### src/rtl/gpio_port_ctrl_if.sv
// Core-side register bus of the GPIO port: write strobes/ops, read strobe,
// interrupt clear and the readback values presented to the file-register decode.
interface gpio_port_ctrl_if #(
   parameter int WIDTH = 5
);
   logic             wr_port;
   logic             wr_tris;
   logic [1:0]       wr_op;
   logic [WIDTH-1:0] wr_data;
   logic             rd_port;
   logic             ioc_clr;
   logic [WIDTH-1:0] rd_data;
   logic [WIDTH-1:0] port_q;
   logic [WIDTH-1:0] tris_q;
   logic             ioc_flag;

   modport master (
      output wr_port, wr_tris, wr_op, wr_data, rd_port, ioc_clr,
      input  rd_data, port_q, tris_q, ioc_flag
   );

   modport slave (
      input  wr_port, wr_tris, wr_op, wr_data, rd_port, ioc_clr,
      output rd_data, port_q, tris_q, ioc_flag
   );
endinterface

### src/rtl/gpio_port_ctrl.sv
// Bidirectional GPIO port: output latch with bit ops, TRIS direction register,
// open-drain pins, input synchroniser and sticky interrupt-on-change flag.
module gpio_port_ctrl #(
   parameter int               WIDTH       = 5,
   parameter logic [31:0]      OD_MASK     = 32'b10000,
   parameter logic [31:0]      IOC_MASK    = 32'b00000,
   parameter int               SYNC_STAGES = 2,
   parameter logic [WIDTH-1:0] TRIS_RST    = {WIDTH{1'b1}}
) (
   input  logic             clk,
   input  logic             rst,
   gpio_port_ctrl_if.slave  bus,
   input  logic [WIDTH-1:0] pin_in,
   output logic [WIDTH-1:0] pin_out,
   output logic [WIDTH-1:0] pin_oe
);
   localparam logic [WIDTH-1:0] OD_M  = WIDTH'(OD_MASK);
   localparam logic [WIDTH-1:0] IOC_M = WIDTH'(IOC_MASK);

   logic [WIDTH-1:0] port_reg, port_next;
   logic [WIDTH-1:0] tris_reg;
   logic [WIDTH-1:0] sync_reg [SYNC_STAGES];
   logic [WIDTH-1:0] sync_q;
   logic [WIDTH-1:0] snap_reg;
   logic             armed_reg;
   logic             flag_reg, flag_next;
   logic             mismatch;

   always_comb begin
      port_next = port_reg;
      if (bus.wr_port) begin
         case (bus.wr_op)
            2'b00:   port_next = bus.wr_data;
            2'b01:   port_next = port_reg | bus.wr_data;
            2'b10:   port_next = port_reg & ~bus.wr_data;
            default: port_next = port_reg ^ bus.wr_data;
         endcase
      end
   end

   always_ff @(posedge clk or posedge rst) begin
      if (rst) begin
         port_reg <= '0;
         tris_reg <= TRIS_RST;
      end else begin
         port_reg <= port_next;
         if (bus.wr_tris)
            tris_reg <= bus.wr_data;
      end
   end

   always_ff @(posedge clk or posedge rst) begin
      if (rst) begin
         for (int i = 0; i < SYNC_STAGES; i++)
            sync_reg[i] <= '0;
      end else begin
         sync_reg[0] <= pin_in;
         for (int i = 1; i < SYNC_STAGES; i++)
            sync_reg[i] <= sync_reg[i-1];
      end
   end

   assign sync_q = sync_reg[SYNC_STAGES-1];

   // Mismatch uses the pre-edge snapshot, so a simultaneous rd_port cannot mask it.
   assign mismatch = armed_reg & (|(IOC_M & tris_reg & (sync_q ^ snap_reg)));

   always_comb begin
      flag_next = flag_reg;
      if (mismatch)
         flag_next = 1'b1;
      else if (bus.ioc_clr)
         flag_next = 1'b0;
   end

   always_ff @(posedge clk or posedge rst) begin
      if (rst) begin
         snap_reg  <= '0;
         armed_reg <= 1'b0;
         flag_reg  <= 1'b0;
      end else begin
         flag_reg <= flag_next;
         if (bus.rd_port) begin
            snap_reg  <= sync_q;
            armed_reg <= 1'b1;
         end
      end
   end

   // Open-drain bits only ever pull low: a latched 1 releases the pad.
   generate
      for (genvar gi = 0; gi < WIDTH; gi++) begin : g_pad
         if (OD_M[gi]) begin : g_od
            assign pin_out[gi] = 1'b0;
            assign pin_oe[gi]  = ~tris_reg[gi] & ~port_reg[gi];
         end else begin : g_pp
            assign pin_out[gi] = port_reg[gi];
            assign pin_oe[gi]  = ~tris_reg[gi];
         end
      end
   endgenerate

   assign bus.rd_data  = sync_q;
   assign bus.port_q   = port_reg;
   assign bus.tris_q   = tris_reg;
   assign bus.ioc_flag = flag_reg;
endmodule

### src/flat_wrapper.sv
// flat-port wrapper written by rule: the top's interface ports become plain ports
module gpio_port_ctrl_flat 
#(
   parameter int               WIDTH       = 5,
   parameter logic [31:0]      OD_MASK     = 32'b10000,
   parameter logic [31:0]      IOC_MASK    = 32'b00000,
   parameter int               SYNC_STAGES = 2,
   parameter logic [WIDTH-1:0] TRIS_RST    = {WIDTH{1'b1}}
)
  (clk, rst, pin_in, pin_out, pin_oe, bus_wr_port, bus_wr_tris, bus_wr_op, bus_wr_data, bus_rd_port, bus_ioc_clr, bus_rd_data, bus_port_q, bus_tris_q, bus_ioc_flag);
  gpio_port_ctrl_if #(.WIDTH(WIDTH)) bus_i ();
  input  logic clk;
  input  logic rst;
  input  logic [WIDTH-1:0] pin_in;
  output logic [WIDTH-1:0] pin_out;
  output logic [WIDTH-1:0] pin_oe;
  input wire logic [$bits(bus_i.wr_port)-1:0] bus_wr_port;
  input wire logic [$bits(bus_i.wr_tris)-1:0] bus_wr_tris;
  input wire logic [$bits(bus_i.wr_op)-1:0] bus_wr_op;
  input wire logic [$bits(bus_i.wr_data)-1:0] bus_wr_data;
  input wire logic [$bits(bus_i.rd_port)-1:0] bus_rd_port;
  input wire logic [$bits(bus_i.ioc_clr)-1:0] bus_ioc_clr;
  output wire logic [$bits(bus_i.rd_data)-1:0] bus_rd_data;
  output wire logic [$bits(bus_i.port_q)-1:0] bus_port_q;
  output wire logic [$bits(bus_i.tris_q)-1:0] bus_tris_q;
  output wire logic [$bits(bus_i.ioc_flag)-1:0] bus_ioc_flag;
  assign bus_i.wr_port = bus_wr_port;
  assign bus_i.wr_tris = bus_wr_tris;
  assign bus_i.wr_op = bus_wr_op;
  assign bus_i.wr_data = bus_wr_data;
  assign bus_i.rd_port = bus_rd_port;
  assign bus_i.ioc_clr = bus_ioc_clr;
  assign bus_rd_data = bus_i.rd_data;
  assign bus_port_q = bus_i.port_q;
  assign bus_tris_q = bus_i.tris_q;
  assign bus_ioc_flag = bus_i.ioc_flag;
  gpio_port_ctrl #(.WIDTH(WIDTH), .OD_MASK(OD_MASK), .IOC_MASK(IOC_MASK), .SYNC_STAGES(SYNC_STAGES), .TRIS_RST(TRIS_RST)) u_core (.clk(clk), .rst(rst), .bus(bus_i), .pin_in(pin_in), .pin_out(pin_out), .pin_oe(pin_oe));
endmodule
### config.mk
export PLATFORM = asap7
export DESIGN_NAME = gpio_port_ctrl_flat
export DESIGN_NICKNAME = d
export VERILOG_FILES = /design/src/rtl/gpio_port_ctrl_if.sv /design/src/rtl/gpio_port_ctrl.sv /design/src/flat_wrapper.sv
export SDC_FILE = /design/constraint.sdc
export NUM_CORES = 1
export LEC_CHECK = 0
export BUFFER_PORTS_ARGS = -buffer_cell BUFx2_ASAP7_75t_R
export CELL_PAD_IN_SITES_DETAIL_PLACEMENT = 1
export CELL_PAD_IN_SITES_GLOBAL_PLACEMENT = 1
export CORE_UTILIZATION = 36
export CORNER = WC
export CTS_CLUSTER_SIZE = 28
export DETAILED_ROUTE_END_ITERATION = 10
export GPL_TIMING_DRIVEN = 0
export PLACE_DENSITY_LB_ADDON = 0.1
export SLEW_MARGIN = 20
export SYNTH_ARGS = -nofsm -noshare
export SYNTH_HDL_FRONTEND = slang
export SYNTH_SLANG_ARGS = --single-unit
### constraint.sdc
# times in ps, capacitances in fF
create_clock -name clk -period 290 [get_ports clk]
set_input_delay 29 -clock clk [delete_from_list [all_inputs] [get_ports clk]]
set_output_delay 29 -clock clk [all_outputs]
set_load 2 [all_outputs]
# After elaboration in Yosys (flattened, before gate mapping)

Index checks and enable logic that the tools add are counted.

Register bits after elaboration: 20
Input bits: 18
Output and inout port bits: 26
Word-level logic and storage cells: 19

Eq/ne operators: 2
Mux-type cells: 1
Bitwise operators: 11
Reduce and logical (&&, ||, !) cells: 1

Operator list:

| kind                                           | count |
|---|---|
| case mux 5 bit (3 select lines)                | 1 |
| inverter 1 bit                                 | 6 |
| bitwise AND 5 bit                              | 1 |
| inverter 5 bit                                 | 1 |
| bitwise OR 5 bit                               | 1 |
| bitwise XOR 5 bit                              | 1 |
| == test 2 x 1 -> 1 bit (second input constant) | 1 |
| == test 2 bit (second input constant)          | 1 |
| zero test 2 bit                                | 1 |
| bitwise AND 1 bit                              | 1 |

# Logic depth before layout (Yosys ltp)

Depth after elaboration: 3
Depth in mapped cells: 4
Gate-level depth less buffers: 3

# Least setup slack after synthesis

No wires, ideal clock.

Path type: flip-flop to flip-flop
From: reg u_core.port_reg[4] (netlist: u_core.bus.port_q[4])
To: reg u_core.port_reg[4] (netlist: u_core.bus.port_q[4])
Library setup time: 33.0 ps
Arrival: 189.8 ps
Slack: 67.2 ps
Cell stages (with the launch flop): 4
Period minus slack after synthesis: 222.8 ps
Cell sequence: DFFASRHQNx1 INVx1 AO32x1 BUFx3

Word-level cells in the longest chain between the ends: 2
Elaborated cells between the ends (all ways): 4
Classes of those cells: 1 x mux; 3 x bitwise

Ends and longest elaborated chain:

| item                                      | RTL line             | source |
|---|---|---|
| from (decl)                               | gpio_port_ctrl.sv:20 | `logic [WIDTH-1:0] port_reg, port_next;` |
| from (signal assigned)                    | gpio_port_ctrl.sv:46 | `port_reg <= port_next;` |
| bitwise XOR 5 bit (tied with other cells) | gpio_port_ctrl.sv:36 | `default: port_next = port_reg ^ bus.wr_data;` |
| case mux 5 bit (3 select lines) (*)       | gpio_port_ctrl.sv:32 | `case (bus.wr_op)` |

Mark *: on every way between the ends. The rest lies on a longest branch, timed or not.
A chain may end at the register's enable or synchronous reset.

# Worst setup path in the final report

From: reg u_core.port_reg[4] (netlist: u_core.bus.port_q[4])
To: out pin_oe[4]

Word-level cells in the longest chain between the ends: 2

Ends and longest elaborated chain:

| item              | RTL line             | source |
|---|---|---|
| inverter 1 bit    | gpio_port_ctrl.sv:95 | `assign pin_oe[gi] = ~tris_reg[gi] & ~port_reg[gi];` |
| bitwise AND 1 bit | gpio_port_ctrl.sv:95 |  |
| to (decl)         | flat_wrapper.sv:16   | `output logic [WIDTH-1:0] pin_oe;` |

Every way passes these cells.

==> results.toml <==
[run_status]
status = "finished, final reports clean"

[route]
dr_wl_m4_um = 14
drtPass1Iterations = 2
drt_iter0_markers = 13
top_layer = "M5"
wl_um = 253
wl_m3_um = 117
drc = 0
wl_m2_um = 102
wl_per_cell_um = 1.161
vias = 992
via_per_inst = 4.550
drtAntennaViolNets = 0

[layout]
instances_no_fill = 218
n_fill_cell = 296
num_antenna_cells = 0
final_net_count = 193
drive_gt1_frac = 0.5000
syn_to_final_growth_pct = 50.67

[synth]
async_flop_share = 1.000
synth.ff_latch_count = 20
synth_area_leaders = "DFFASRHQNx1 58%, INVx1 8.7%, BUFx2 6.7%"
synth.most_common_cell = "INVx1"
yosysTopAreaCellShare = 0.5804
synthCells = 94
ys_seq_area_frac = 0.5804
synth_area_sq_um = 13.06
synth_cell_type_count = 14
avgSynthCellArea_sq_um = 0.1390
yosysTopAreaCell = "DFFASRHQNx1"
ys_warn_count = 1
ys_top_cells_by_count = "26 x INVx1, 20 x DFFASRHQNx1, 12 x BUFx2"
yosys_most_used_dff = "DFFASRHQNx1"

[power_and_ir_drop]
leakage_uw = 0.1706
powerDensity_nw_per_um2 = 6728
p_total_uw = 132.4
vdd_drop_max_v = 0.002021

[floorplanning]
initial_core_util = 0.3669
design.core.area_sq_um = 35.60
die_h_um = 8.023
num_rows = 22
fp.dieArea_sq_um = 64.37
io_pins = 44
dieWidth_um = 8.023

[clock_tree]
clkLatencyLatePin_ps = 69
cts.sinks = 20
cts-root-buf = "BUFx2"
clk_pin_slew_ps = 52
htree_levels = 1
cts_buffers = 3
max-clock-path-buffers = 2
cts_tree = "built"

[timing]
period_share = 0.9608
period_minus_slack_ps = 278.6
timing.final.hold_violations = 0
tns_ps = 0
fmax_mhz = 3589
slew_violations = 0
maxSlewHeadroom = 0.5524
skew_ps = 0.2786
finalSetupViolations = 0
tightest_slew_ps = 143.2

[placement]
numPlacedInstances = 195
hpwl_um = 200.7
gp_congestion = 0.4851
io_buffers = 37

[flow_run]
maxCapViolations = 0

[setup_path]
crit_chain = "AND2x2, BUFx6f"
cp.required_ps = 261
critical_path_class = "flip-flop to primary output"
start_kind = "flip-flop"
crit_fanout = 3
max_stage_delay_ps = 111
crit_slowest_cell = "DFFASRHQNx1"
cp.arrival_ps = 250
r2r_slack_ps = 45
endpoint_kind = "primary output"

[global_route]
grt_pass1_wl_um = 425
grt_remaining_overflow = 0
track_usage = 0.05191
grt_max_degree = 21
grt_pass1_vias = 1025

[worst_hold_path]
hold_class = "input pin to flip-flop"
[placed cells by master (no fill, tap or decap)]
cell	instances
OA21x2	5
TIEHIx1	20
INVx3	2
BUFx2	70
BUFx3	6
AO21x1	5
NAND2x1	5
TIELOx1	2
OAI21x1	5
AND2x2	1
INVx1	25
BUFx6f	1
DFFASRHQNx1	20
AO32x1	5
NOR2x2	1
INVx2	1
[final timing paths]
path / start / endpoint / depth (start not counted)
max in group asynchronous: rst / u_core.bus.tris_q[3]$_DFFE_PP1P_ / 3
min in group asynchronous: rst / u_core.bus.rd_data[4]$_DFF_PP0_ / 3
hold / removal: bus_wr_data[3] / u_core.bus.tris_q[3]$_DFFE_PP1P_ / 4
setup / recovery: u_core.bus.port_q[4]$_DFFE_PP0P_ / pin_oe[4] / 2
hold reg to reg: u_core.sync_reg[9]$_DFF_PP0_ / u_core.bus.rd_data[4]$_DFF_PP0_ / 1
setup reg to reg: u_core.bus.port_q[2]$_DFFE_PP0P_ / u_core.bus.port_q[2]$_DFFE_PP0P_ / 4
[area by class of cell]
type | instances | area (sq um) | area share
multi-input combinational | 27 | 2.785 | 0.1415
sequential | 20 | 7.582 | 0.3852
buffer | 14 | 1.108 | 0.05630
tie | 22 | 0.9623 | 0.04889
tap | 44 | 1.283 | 0.06519
inverter | 27 | 1.225 | 0.06222
clock inverter | 1 | 0.07290 | 0.003704
timing repair buffer | 60 | 4.447 | 0.2259
clock buffer | 3 | 0.2187 | 0.01111
[routing by layer]
metal	global-route usage	vias to the layer above
M1	-	402
M7	0	-
M4	0.01762	22
M5	0.03437	0
M2	0.1100	506
M6	0	0
M3	0.09531	62
[worst max-delay path, delay by kind of cell, from the launching register on]
family,cells,cell delay (ps)
flops,1,111
buf+inv,1,27
simple gates,1,44
[metrics by stage]
step	hold slack (ps)	area (sq um)	setup WS (ps)	util
floorplan	10.14	13.94	67.18	-
global placement	35.72	17.92	63.26	0.5033
detailed placement	35.90	17.93	67.05	0.5037
CTS	0.06441	19.17	1.912	0.5385
global route	1.819	19.68	-1.444	0.5528
finish	4.841	19.68	11.38	0.5528
[logic make-up after synthesis]
kind of cell           synth area share
flip-flops                       0.5804
buffers and inverters            0.1998
other                          0.006696
AND/OR/NAND/NOR                 0.05134
AO/OA/AOI/OAI                    0.1618
[repair_timing]
item                       4_1_cts  5_1_grt
setup buffers                    4        0
setup endpoints to repair        4        1
pin swaps                        0        1
gates resized for setup          0        2
hold endpoints to repair        21        6
hold buffers                    13        6
[where the power goes]
part	internal (uW)	switching [uW]	leakage, uW
clock	9.55	19.5	0.00389
sequential	57.5	2.47	0.0499
combinational	22.4	20.8	0.117
total	89.5	42.8	0.171
Note: power is estimated with default switching activity, not from simulation.
